$ cat config.mk
export PLATFORM = asap7
export DESIGN_NAME = mem_access_unit
export DESIGN_NICKNAME = d
export VERILOG_FILES = /design/src/rtl/mem_access_unit.sv
export SDC_FILE = /design/constraint.sdc
export NUM_CORES = 1
export LEC_CHECK = 0
export BUFFER_PORTS_ARGS = -buffer_cell BUFx2_ASAP7_75t_R
export CORE_UTILIZATION = 49
export CORNER = BC
export DETAILED_ROUTE_END_ITERATION = 10
export MAX_ROUTING_LAYER = M5
export PLACE_DENSITY = 0.74
export SLEW_MARGIN = 25
export SYNTH_ARGS = -nofsm -noshare
export SYNTH_HDL_FRONTEND = slang
export SYNTH_SLANG_ARGS = --single-unit
$ cat constraint.sdc
# times in ps, capacitances in fF
create_clock -name Clk -period 265 [get_ports Clk]
set_clock_uncertainty 20 [all_clocks]
set_input_delay 53 -clock Clk [delete_from_list [all_inputs] [get_ports Clk]]
set_output_delay 53 -clock Clk [all_outputs]
set_load 2 [all_outputs]
$ cat src/rtl/mem_access_unit.sv
// MEM-stage data-memory access engine: aligns stores/loads onto a req/ack bus,
// sign-extends load data, stalls the pipeline and flags misalign/timeout.
// Ports:
//   Clk, Rst_n                      clock, async active-low reset
//   ALUResultIN, readData2IN        byte address, store data
//   MemReadIN, MemWriteIN           size codes (00 none, 01 W, 10 H, 11 B)
//   StallOUT                        hold upstream pipeline registers
//   MemReq/We/Addr/Wdata/Be         bus request outputs
//   MemAck, MemRdata                bus completion and read data
//   ReadDataOUT, ReadValidOUT       load result and its valid pulse
//   MisalignOUT, BusErrorOUT        error pulses
module mem_access_unit #(
   parameter int unsigned ACK_TIMEOUT = 255
) (
   input  logic        Clk,
   input  logic        Rst_n,
   input  logic [31:0] ALUResultIN,
   input  logic [31:0] readData2IN,
   input  logic [1:0]  MemReadIN,
   input  logic [1:0]  MemWriteIN,
   output logic        StallOUT,
   output logic        MemReq,
   output logic        MemWe,
   output logic [31:0] MemAddr,
   output logic [31:0] MemWdata,
   output logic [3:0]  MemBe,
   input  logic        MemAck,
   input  logic [31:0] MemRdata,
   output logic [31:0] ReadDataOUT,
   output logic        ReadValidOUT,
   output logic        MisalignOUT,
   output logic        BusErrorOUT
);

   typedef enum logic [1:0] {
      S_IDLE = 2'd0,
      S_BUSY = 2'd1,
      S_DONE = 2'd2
   } state_e;

   localparam logic [7:0] TO_LAST = 8'(ACK_TIMEOUT - 1);

   state_e      state_q, state_d;
   logic [7:0]  cnt_q, cnt_d;
   logic [31:0] addr_q, addr_d;
   logic        we_q, we_d;
   logic [3:0]  be_q, be_d;
   logic [31:0] wdata_q, wdata_d;
   logic [1:0]  size_q, size_d;
   logic [1:0]  off_q, off_d;
   logic [31:0] rdata_q, rdata_d;
   logic        rvalid_q, rvalid_d;
   logic        mis_q, mis_d;
   logic        berr_q, berr_d;

   logic        is_st;
   logic        op_vld;
   logic [1:0]  size_in;
   logic [1:0]  off_in;
   logic        misal;
   logic [3:0]  be_in;
   logic [31:0] wd_in;
   logic [7:0]  ld_b;
   logic [15:0] ld_h;
   logic [31:0] ld_ext;

   // Store wins when both size codes are nonzero.
   assign is_st   = |MemWriteIN;
   assign op_vld  = is_st | (|MemReadIN);
   assign size_in = is_st ? MemWriteIN : MemReadIN;
   assign off_in  = ALUResultIN[1:0];

   always_comb begin
      misal = 1'b0;
      be_in = 4'b1111;
      wd_in = readData2IN;
      unique case (size_in)
         2'b01: begin
            misal = |off_in;
         end
         2'b10: begin
            misal = off_in[0];
            be_in = off_in[1] ? 4'b1100 : 4'b0011;
            wd_in = {2{readData2IN[15:0]}};
         end
         2'b11: begin
            be_in = 4'b0001 << off_in;
            wd_in = {4{readData2IN[7:0]}};
         end
         default: begin
            misal = 1'b0;
         end
      endcase
   end

   // Lane select uses the offset latched at request time.
   always_comb begin
      ld_b = MemRdata[8*off_q +: 8];
      ld_h = off_q[1] ? MemRdata[31:16] : MemRdata[15:0];
      unique case (size_q)
         2'b10:   ld_ext = {{16{ld_h[15]}}, ld_h};
         2'b11:   ld_ext = {{24{ld_b[7]}}, ld_b};
         default: ld_ext = MemRdata;
      endcase
   end

   always_comb begin
      state_d  = state_q;
      cnt_d    = cnt_q;
      addr_d   = addr_q;
      we_d     = we_q;
      be_d     = be_q;
      wdata_d  = wdata_q;
      size_d   = size_q;
      off_d    = off_q;
      rdata_d  = rdata_q;
      rvalid_d = 1'b0;
      mis_d    = 1'b0;
      berr_d   = 1'b0;
      StallOUT = 1'b0;
      unique case (state_q)
         S_IDLE: begin
            if (op_vld) begin
               if (misal) begin
                  mis_d = 1'b1;
               end else begin
                  StallOUT = 1'b1;
                  addr_d   = {ALUResultIN[31:2], 2'b00};
                  we_d     = is_st;
                  be_d     = be_in;
                  wdata_d  = is_st ? wd_in : 32'd0;
                  size_d   = size_in;
                  off_d    = off_in;
                  cnt_d    = 8'd0;
                  state_d  = S_BUSY;
               end
            end
         end
         S_BUSY: begin
            StallOUT = 1'b1;
            if (MemAck) begin
               state_d = S_DONE;
               if (!we_q) begin
                  rdata_d  = ld_ext;
                  rvalid_d = 1'b1;
               end
            end else if (cnt_q == TO_LAST) begin
               state_d = S_DONE;
               berr_d  = 1'b1;
               rdata_d = 32'd0;
            end else begin
               cnt_d = cnt_q + 8'd1;
            end
         end
         S_DONE: begin
            // Inputs still show the finished op; it must not restart.
            cnt_d   = 8'd0;
            state_d = S_IDLE;
         end
         default: begin
            state_d = S_IDLE;
         end
      endcase
   end

   always_ff @(posedge Clk or negedge Rst_n) begin
      if (!Rst_n) begin
         state_q  <= S_IDLE;
         cnt_q    <= 8'd0;
         addr_q   <= 32'd0;
         we_q     <= 1'b0;
         be_q     <= 4'd0;
         wdata_q  <= 32'd0;
         size_q   <= 2'd0;
         off_q    <= 2'd0;
         rdata_q  <= 32'd0;
         rvalid_q <= 1'b0;
         mis_q    <= 1'b0;
         berr_q   <= 1'b0;
      end else begin
         state_q  <= state_d;
         cnt_q    <= cnt_d;
         addr_q   <= addr_d;
         we_q     <= we_d;
         be_q     <= be_d;
         wdata_q  <= wdata_d;
         size_q   <= size_d;
         off_q    <= off_d;
         rdata_q  <= rdata_d;
         rvalid_q <= rvalid_d;
         mis_q    <= mis_d;
         berr_q   <= berr_d;
      end
   end

   // Bus outputs are quiet outside BUSY so reset drops them at once.
   assign MemReq       = (state_q == S_BUSY);
   assign MemWe        = MemReq & we_q;
   assign MemAddr      = MemReq ? addr_q : 32'd0;
   assign MemWdata     = MemReq ? wdata_q : 32'd0;
   assign MemBe        = MemReq ? be_q : 4'd0;
   assign ReadDataOUT  = rdata_q;
   assign ReadValidOUT = rvalid_q;
   assign MisalignOUT  = mis_q;
   assign BusErrorOUT  = berr_q;

endmodule

==> results of run 1 <==
-- repair_timing --
item,in CTS,in global routing
gates resized for setup,39,70
hold buffers,98,16
endpoints found under the setup margin,66,67
setup buffers,8,6
endpoints found under the hold margin,65,16
pin swaps,8,5
cloned,0,4
-- layout make-up --
class / instances / area (um^2)
fillers: 998 / 52.5
tie cells: 118 / 5.16
well taps: 100 / 2.92
multi-input cells: 426 / 42.5
inverters: 90 / 4.07
flip-flops and latches: 116 / 44.0
repair buffers: 363 / 29.4
clock buffers: 23 / 4.55
clock inverters: 9 / 0.787
-- cells by family (layout without fill, tap and decap cells) --
| logic type | after synthesis | after routing |
|---|---|---|
| AOI/OAI and AO/OA | 205 | 205 |
| buffers and inverters | 135 | 485 |
| DFF | 116 | 116 |
| other | 2 | 118 |
| and+or+nand+nor | 221 | 221 |
-- worst paths after layout --
path                                        startpoint                           to  slack, ps  cells after the start
worst max-delay path            state_q[1]$_DFFE_PN0P_                  MemAddr[13]         -6                      5
worst min-delay path                      MemRdata[16]  ReadDataOUT[16]$_DFFE_PN0P_          2                      4
worst max register to register  state_q[0]$_DFFE_PN0P_  ReadDataOUT[31]$_DFFE_PN0P_         16                      8
worst min register to register     be_q[3]$_DFFE_PN0P_          be_q[3]$_DFFE_PN0P_         21                      1
max in group asynchronous                        Rst_n       wdata_q[5]$_DFFE_PN0P_        171                      4
min in group asynchronous                        Rst_n       addr_q[13]$_DFFE_PN0P_          5                      4
-- flip-flops by register name, indices dropped and copies added (netlist names) --
| name | flops |
|---|---|
| we_q | 1 |
| addr_q | 30 |
| be_q | 4 |
| off_q | 2 |
| ReadValidOUT | 1 |
| BusErrorOUT | 1 |
| wdata_q | 32 |
| MisalignOUT | 1 |
| state_q | 2 |
| size_q | 2 |
| ReadDataOUT | 32 |
| cnt_q | 8 |
-- per-layer routing --
layer  vias to the layer above  GRT usage  wire, um
M4                         136     0.0426       276
M7                           -          -         0
M1                        3071          -         -
M3                         608      0.217      1130
M5                           0     0.0497       159
M2                        4325      0.255       843
M6                           0          -         0
-- worst reg2reg max path, delay by kind of cell, from the launching register on --
| kind | cells | stage delay [ps] |
|---|---|---|
| AOI/OAI and AO/OA | 1 | 44 |
| buffers and inverters | 4 | 54 |
| DFF | 1 | 48 |
| and+or+nand+nor | 3 | 76 |
-- metrics by stage --
| stage | setup WS [ps] | TNS (ps) | instances |
|---|---|---|---|
| 3_3_place_gp | 8.04 | 0 | 1082 |
| 3_5_place_dp | 8.15 | 0 | 1082 |
| 6_report | -6.24 | -101 | 1245 |
| 4_1_cts | -8.63 | -16.4 | 1220 |
| 5_1_grt | -13.0 | -389 | 1245 |
| 2_1_floorplan | 1.03 | 0 | 795 |
-- layout by cell type (no fill, tap or decap), types with 2 or more instances in the layout --
cell type    instances
AO221x1              3
INVx4                7
NAND2x1             26
OA21x2              13
OAI21x1              3
BUFx6f              14
BUFx12               4
AO222x2              6
NOR2x2              13
AO21x2              10
TIEHIx1            116
AO21x1              89
AO32x1               9
AND3x1              47
AND2x2              41
BUFx12f              3
BUFx10              16
AO22x1              40
INVx5                2
BUFx2              255
INVx1               86
NOR2x1              55
NAND2x2              2
AND4x1               2
BUFx3               92
OR2x2               13
DFFASRHQNx1        116
AND5x1               2
TIELOx1              2
OR3x1               15
OA211x2              6
INVx3                3
AOI21x1             25
OR4x1                2
-- where the power goes --
part	internal (W)	switching, W	total (W)
combinational	0.00106	0.00109	0.00216
sequential	0.00106	0.000191	0.00125
clock	0.000498	0.000304	0.000801
==> reports/metrics.yaml, run 1 <==
outcome:
  status: "finished, violations left"
  violations: "negative setup slack"
final_layout:
  utilization: 0.717
  drive_gt1_frac: 0.441
  nets: 1235
  fin_area_um2: 133
  syn_to_final_growth_pct: 42.5
  antenna_cells: 0
cts:
  clk_path_buf_depth: 2
  clk_pin_slew_ps: 12
  cts_buffers: 17
  insertion_delay_ps: 61
  cts_tree: "built"
  clockRootBuffer: "BUFx4"
  ctsHtreeMaxLevel: 4
  cts.sinks: 116
yosys:
  syn_area_um2: 93.6
  synth_compound_area_frac: 0.236
  synth-simple-area-share: 0.210
  ys.flop_type: "DFFASRHQNx1"
  synth_top_area_share: 0.470
  synth-xor-area-share: 0
  synth.avg_cell_area_um2: 0.138
  synth_cell_types: 36
  synth_warnings: 1
  synth_most_common_cell: "DFFASRHQNx1"
  synth.area.top_cells: "DFFASRHQNx1, AO21x1, NOR2x1"
  synth_comb_area_leader: "compound AO/OA/AOI/OAI gates"
  ys_seq_elements: 116
  yosysTopAreaCell: "DFFASRHQNx1"
  synth_commonest_cells: "DFFASRHQNx1, AO21x1, INVx1, NOR2x1, AND3x1"
  synth-adder-area-share: 0
  ys_seq_area_frac: 0.470
  async_flop_share: 1.00
  synthCells: 679
worst_setup_path:
  cp.required_ps: 192
  endpoint_kind: "output pin"
  slowest_delay_ps: 52
  crit_top_cell: "BUFx3"
  cp_top_family: "flip-flops"
  slowest_stage: "DFFASRHQNx1"
  cp_num_buf_inv: 3
  path_class: "reg -> out"
  critical_path.max_fanout: 10
  crit_chain: "NAND2x2 -> BUFx3 -> BUFx6f -> NOR2x1 -> BUFx3"
  arrival_ps: 198
  startpoint_type: "flop"
power_and_ir_drop:
  power.total_w: 0.00421
  p_leak_nw: 67.9
  cellPowerDensity_nw_per_um2: 31500
  peakVddDrop_uv: 10200
floorplan:
  core_um2: 186
  rows: 50
  io_pins: 209
  die_y_um: 15.8
  start_util: 0.503
  dieArea_um2: 250
  die_w_um: 15.8
placement:
  port_buffers: 206
  place.gp.congestion: 0.611
  dpl_cell_area_um2: 115
  place_hpwl_um: 1670
grt:
  globalRouteOverflowTotal: 0
  grt_pass1_vias: 7431
  grt_pass1_wl_um: 3660
  grt_usage: 0.149
  grt_max_degree: 44
timing:
  fin_crit_ps: 271
  setup_ws_ps: -6.24
  fin_hold_ws_ps: 2.00
  tightestPinTransition_ps: 111
  drv_slew: 0
  finalCritPeriodShare: 1.02
  setup_viol: 24
  relSlewSlack: 0.653
  max_freq_ghz: 3.69
  finalHoldViolCount: 0
  rsz0062_at_grt: "yes"
routing:
  ant_nets: 0
  vias_per_cell: 6.54
  drc: 0
  firstDrtPassIters: 4
  routed_wl_um: 2410
  wire_per_inst_um: 1.94
  drtIter0Drc: 206
  vias: 8140
hold_path:
  hold_class: "in -> reg"
flow_run:
  maxCapViolCount: 0
Power figures use the tool's default switching activity.
==> run 2, diff against run 1 <==
--- a/config.mk
+++ b/config.mk
@@ -6,11 +6,11 @@
 export NUM_CORES = 1
 export LEC_CHECK = 0
 export BUFFER_PORTS_ARGS = -buffer_cell BUFx2_ASAP7_75t_R
-export CORE_UTILIZATION = 49
+export CORE_UTILIZATION = 45
 export CORNER = BC
 export DETAILED_ROUTE_END_ITERATION = 10
 export MAX_ROUTING_LAYER = M5
-export PLACE_DENSITY = 0.74
+export PLACE_DENSITY = 0.69
 export SLEW_MARGIN = 25
 export SYNTH_ARGS = -nofsm -noshare
 export SYNTH_HDL_FRONTEND = slang
==> reports/metrics.yaml, run 2 (synthesized netlist as in run 1, its figures left out) <==
worst_setup_path:
  critical_path.max_fanout: 33  # +23
  path_class: "reg -> out"
  slowest_stage: "DFFASRHQNx1"
  crit_chain: "INVx3 -> BUFx10 -> AND3x1 -> BUFx2"
  startpoint_type: "flop"
  cp.required_ps: 192  # about the same
  slowest_delay_ps: 51  # about the same
  endpoint_kind: "output pin"
  arrival_ps: 198  # about the same
final_layout:
  fillers: 1129  # +13%
  final_cell_mix: "BUFx2, DFFASRHQNx1, TIEHIx1"
  antenna_cells: 0  # unchanged
  syn_to_final_growth_pct: 40.2
  nets: 1229  # -0.49%
  seq_area_um2: 44.0  # unchanged
  drive_gt1_frac: 0.428  # -0.0126
  final_common_cell: "BUFx2"
  multiInputGateArea_um2: 41.8  # -1.6%
routing:
  vias: 8077  # -0.77%
  ant_nets: 0  # unchanged
  wire_per_inst_um: 1.91  # -1.2%
  wl_m3_um: 1080  # -4.2%
  route.m4.wl_um: 283  # +2.5%
  drtIter0Drc: 213  # +3.4%
  routed_wl_um: 2380  # -1.2%
  wirelength_m2_um: 874  # +3.7%
  vias_per_cell: 6.49  # -0.77%
  drc: 0  # unchanged
  firstDrtPassIters: 4  # unchanged
timing:
  setup_viol: 36  # +50%
  fin_tns_setup_ps: -125  # -23.8 ps
  relSlewSlack: 0.696  # +0.0428
  fin_crit_ps: 271  # +0.243 ps
  fin_hold_ws_ps: 3.13  # +1.13 ps
  setup_ws_ps: -6.48  # -0.243 ps
  finalHoldViolCount: 0  # unchanged
  max_freq_ghz: 3.68  # about the same
  tightestPinTransition_ps: 97.4  # -13.7 ps
  rsz0062_at_grt: "yes"
  finalCritPeriodShare: 1.02  # about the same
  drv_slew: 0  # unchanged
placement:
  port_buffers: 206  # unchanged
  place.gp.congestion: 0.612  # +0.18%
  place_hpwl_um: 1690  # +1.6%
flow_run:
  maxCapViolCount: 0  # unchanged
floorplan:
  core_um2: 206  # +11%
  die_y_um: 16.4  # +3.8%
  die_w_um: 16.4  # +3.8%
  dieArea_um2: 270  # +7.7%
  start_util: 0.455  # -0.0481
  io_pins: 209  # unchanged
  rows: 53  # +6.0%
cts:
  clk_pin_slew_ps: 11  # about the same
  ctsHtreeMaxLevel: 4  # unchanged
  clockRootBuffer: "BUFx4"
  cts_tree: "built"
  cts.sinks: 116  # unchanged
  cts_buffers: 17  # unchanged
  clk_path_buf_depth: 2  # unchanged
  insertion_delay_ps: 62  # about the same
outcome:
  violations: "negative setup slack"
  status: "finished, violations left"
grt:
  grt_pass1_vias: 7541  # +1.5%
  grt_usage: 0.142  # -0.00697
  globalRouteOverflowTotal: 0  # unchanged
  grt_max_degree: 51  # +16%
  grt_pass1_wl_um: 3710  # +1.6%
power_and_ir_drop:
  p_leak_nw: 64.7  # -4.7%
  cellPowerDensity_nw_per_um2: 30700  # -2.6%
  peakVddDrop_uv: 8370  # -18%
hold_path:
  hold_class: "in -> reg"
## run 2: per-stage QoR
stage / util / area [um^2] / setup WS, ps / power, W / cells
after floorplan: - / 98.7 / 1.03 / 0.00269 / 795
after global placement: 0.563 / 116 / 6.40 / 0.00313 / 1088
after detailed placement: 0.563 / 116 / 6.90 / 0.00314 / 1088
after CTS: 0.634 / 130 / -6.83 / 0.00402 / 1238
after global routing: 0.638 / 131 / -10.3 / 0.00417 / 1245
final: 0.638 / 131 / -6.48 / 0.00403 / 1245
## run 2: report_power, final
group / internal [W] / switching, W / leakage [nW] / total [W]
clock network: 0.000438 / 0.000322 / 4.57 / 0.000760
registers: 0.00106 / 0.000172 / 13.1 / 0.00123
logic: 0.000980 / 0.00106 / 47.0 / 0.00204
## run 2: area by class of cell
class                   instances  area share
clock buffers                  19      0.0292
clock inverters                13      0.0107
inverters                      90      0.0310
multi-input cells             426       0.319
flip-flops and latches        116       0.335
well taps                     106      0.0236
tie cells                     118      0.0393
repair buffers                357       0.212
## run 2: critical path, delay by kind of cell (launching register included)
family / cells / cell delay [ps]
simple gates: 1 / 22
flops: 1 / 51
buf+inv: 3 / 48
## run 2: worst paths after layout
check / startpoint / to / slack [ps] / depth (start not counted)
worst min register to register: be_q[2]$_DFFE_PN0P_ / be_q[2]$_DFFE_PN0P_ / 21 / 1
min in group asynchronous: Rst_n / wdata_q[19]$_DFFE_PN0P_ / 8 / 4
worst max-delay path: state_q[0]$_DFFE_PN0P_ / MemWdata[15] / -6 / 4
worst max register to register: state_q[0]$_DFFE_PN0P_ / ReadDataOUT[25]$_DFFE_PN0P_ / 27 / 7
max in group asynchronous: Rst_n / addr_q[20]$_DFFE_PN0P_ / 174 / 4
worst min-delay path: MemRdata[23] / ReadDataOUT[23]$_DFFE_PN0P_ / 3 / 4
## run 2: metal layers
metal / track usage / part of all wire / vias up
M1: - / - / 3059
M2: 0.257 / 0.37 / 4249
M3: 0.202 / 0.45 / 629
M4: 0.0384 / 0.12 / 140
M5: 0.0411 / 0.059 / 0
M6: - / 0 / 0
M7: - / 0 / -
## run 2: timing repair
action,CTS,global route
setup endpoints to repair,68,66
setup buffers,7,0
resized for setup,21,21
hold buffers,110,7
endpoints found under the hold margin,84,7
gates cloned,1,0
pin swaps,3,1
==> run 3, diff against run 2 <==
--- a/config.mk
+++ b/config.mk
@@ -11,6 +11,7 @@
 export DETAILED_ROUTE_END_ITERATION = 10
 export MAX_ROUTING_LAYER = M5
 export PLACE_DENSITY = 0.69
+export REMOVE_ABC_BUFFERS = 1
 export SLEW_MARGIN = 25
 export SYNTH_ARGS = -nofsm -noshare
 export SYNTH_HDL_FRONTEND = slang
==> reports/metrics.yaml, run 3 (synthesized netlist as in run 1, its figures left out) <==
cts:
  insertion_delay_ps: 61  # about the same
  clockRootBuffer: "BUFx4"
  ctsHtreeMaxLevel: 4  # unchanged
  clk_pin_slew_ps: 11  # about the same
  cts_buffers: 17  # unchanged
  cts.sinks: 116  # unchanged
  cts_tree: "built"
  clk_path_buf_depth: 2  # unchanged
flow_run:
  maxCapViolCount: 0  # unchanged
worst_setup_path:
  startpoint_type: "flop"
  arrival_ps: 201  # +2 ps
  critical_path.max_fanout: 11  # -67%
  slowest_stage: "DFFASRHQNx1"
  endpoint_kind: "output pin"
  crit_chain: "INVx3 -> NAND2x2 -> BUFx12f -> NOR2x1 -> BUFx3"
  ff2ff_path_depth: 8  # +1
  cp.required_ps: 192  # about the same
  slowest_delay_ps: 53  # +3 ps
  path_class: "reg -> out"
final_layout:
  final_common_cell: "BUFx2"
  nets: 1234  # +0.41%
  final_cell_mix: "BUFx2, DFFASRHQNx1, TIEHIx1"
  antenna_cells: 0  # unchanged
  fin_area_um2: 133  # +1.6%
  syn_to_final_growth_pct: 42.4
  drive_gt1_frac: 0.438  # +0.00949
  instances_no_fill: 1250  # +0.40%
routing:
  drtIter0Drc: 129  # -39%
  route.m4.wl_um: 258  # -8.8%
  firstDrtPassIters: 3  # -1
  routed_wl_um: 2430  # +1.9%
  wire_per_inst_um: 1.94  # +1.5%
  drc: 0  # unchanged
  wirelength_m2_um: 862  # -1.4%
  vias: 8121  # +0.54%
  ant_nets: 0  # unchanged
  vias_per_cell: 6.50  # +0.14%
  wl_m3_um: 1190  # +9.4%
grt:
  grt_pass1_wl_um: 3740  # +0.73%
  grt_usage: 0.141  # -0.000215
  grt_pass1_vias: 7618  # +1.0%
  grt_max_degree: 44  # -14%
  globalRouteOverflowTotal: 0  # unchanged
placement:
  port_buffers: 206  # unchanged
  place.gp.congestion: 0.597  # -2.5%
  dpl_cell_area_um2: 116  # +0.24%
  place_hpwl_um: 1650  # -2.6%
  dp.cells: 1089  # +0.092%
timing:
  finalHoldViolCount: 0  # unchanged
  setup_ws_ps: -8.77  # -2.29 ps
  rsz0062_at_grt: "yes"
  fin_hold_ws_ps: 1.58  # -1.54 ps
  max_freq_ghz: 3.65  # -0.84%
  fin_crit_ps: 274  # +2.29 ps
  finalCritPeriodShare: 1.03  # +0.00863
  tightestPinTransition_ps: 83.9  # -13.5 ps
  setup_viol: 69  # +92%
  drv_slew: 0  # unchanged
  relSlewSlack: 0.738  # +0.0421
floorplan:
  io_pins: 209  # unchanged
  die_w_um: 16.4  # unchanged
  die_y_um: 16.4  # unchanged
  start_util: 0.455  # unchanged
  rows: 53  # unchanged
  dieArea_um2: 270  # unchanged
  core_um2: 206  # unchanged
outcome:
  violations: "negative setup slack"
  status: "finished, violations left"
power_and_ir_drop:
  cellPowerDensity_nw_per_um2: 31300  # +2.0%
  peakVddDrop_uv: 7920  # -5.4%
  p_leak_nw: 67.5  # +4.2%
hold_path:
  hold_class: "in -> async"
==> run 3: worst paths after layout <==
check,slack (ps),startpoint,to
max in group asynchronous,190,Rst_n,off_q[0]$_DFFE_PN0P_
min in group Clk,2,MemRdata[23],ReadDataOUT[23]$_DFFE_PN0P_
min,2,Rst_n,ReadDataOUT[7]$_DFFE_PN0P_
max reg2reg,11,state_q[0]$_DFFE_PN0P_,ReadDataOUT[16]$_DFFE_PN0P_
min reg2reg,21,be_q[2]$_DFFE_PN0P_,be_q[2]$_DFFE_PN0P_
max,-9,state_q[0]$_DFFE_PN0P_,MemAddr[18]
==> run 3: metal layers <==
metal  up-vias  share of wire  global-route usage
M7           -              0                   -
M6           0              0                   -
M5           0          0.050              0.0392
M4         126           0.11              0.0322
M3         561           0.49               0.214
M2        4364           0.36               0.249
M1        3070              -                   -
==> run 3: layout make-up <==
type | instances | area, um^2
Fill cell | 1097 | 72.3
Sequential cell | 116 | 44.0
Multi-Input combinational cell | 427 | 42.4
Timing Repair Buffer | 361 | 29.6
Tie cell | 118 | 5.16
Inverter | 90 | 4.10
Clock buffer | 21 | 4.08
Tap cell | 106 | 3.09
Clock inverter | 11 | 0.904
==> run 3: power breakdown <==
group	internal, W	total [W]	switching [W]
Sequential	0.00106	0.00124	0.000180
Clock	0.000451	0.000753	0.000302
Combinational	0.00108	0.00219	0.00111
==> run 3: repair_timing <==
item / CTS / global route
gates cloned: 3 / 2
setup buffers: 4 / 8
gates resized for setup: 88 / 20
setup endpoints to repair: 68 / 78
endpoints found under the hold margin: 98 / 7
pin swaps: 26 / 18
hold buffers: 105 / 7
==> run 3: worst max-delay path, delay by kind of cell (launching register included) <==
kind | cells | cell delay (ps)
simple gates | 2 | 31
buf+inv | 3 | 47
flops | 1 | 53
==> run 3: per-stage QoR <==
| step | TNS [ps] | total power [W] | utilization | setup slack [ps] |
|---|---|---|---|---|
| 4_1_cts | -698 | 0.00409 | 0.638 | -12.3 |
| 2_1_floorplan | -11977 | 0.00261 | - | -152 |
| 3_5_place_dp | 0 | 0.00315 | 0.564 | 3.80 |
| 5_1_grt | -902 | 0.00431 | 0.648 | -17.0 |
| 3_3_place_gp | 0 | 0.00314 | 0.564 | 5.12 |
| 6_report | -380 | 0.00418 | 0.648 | -8.77 |
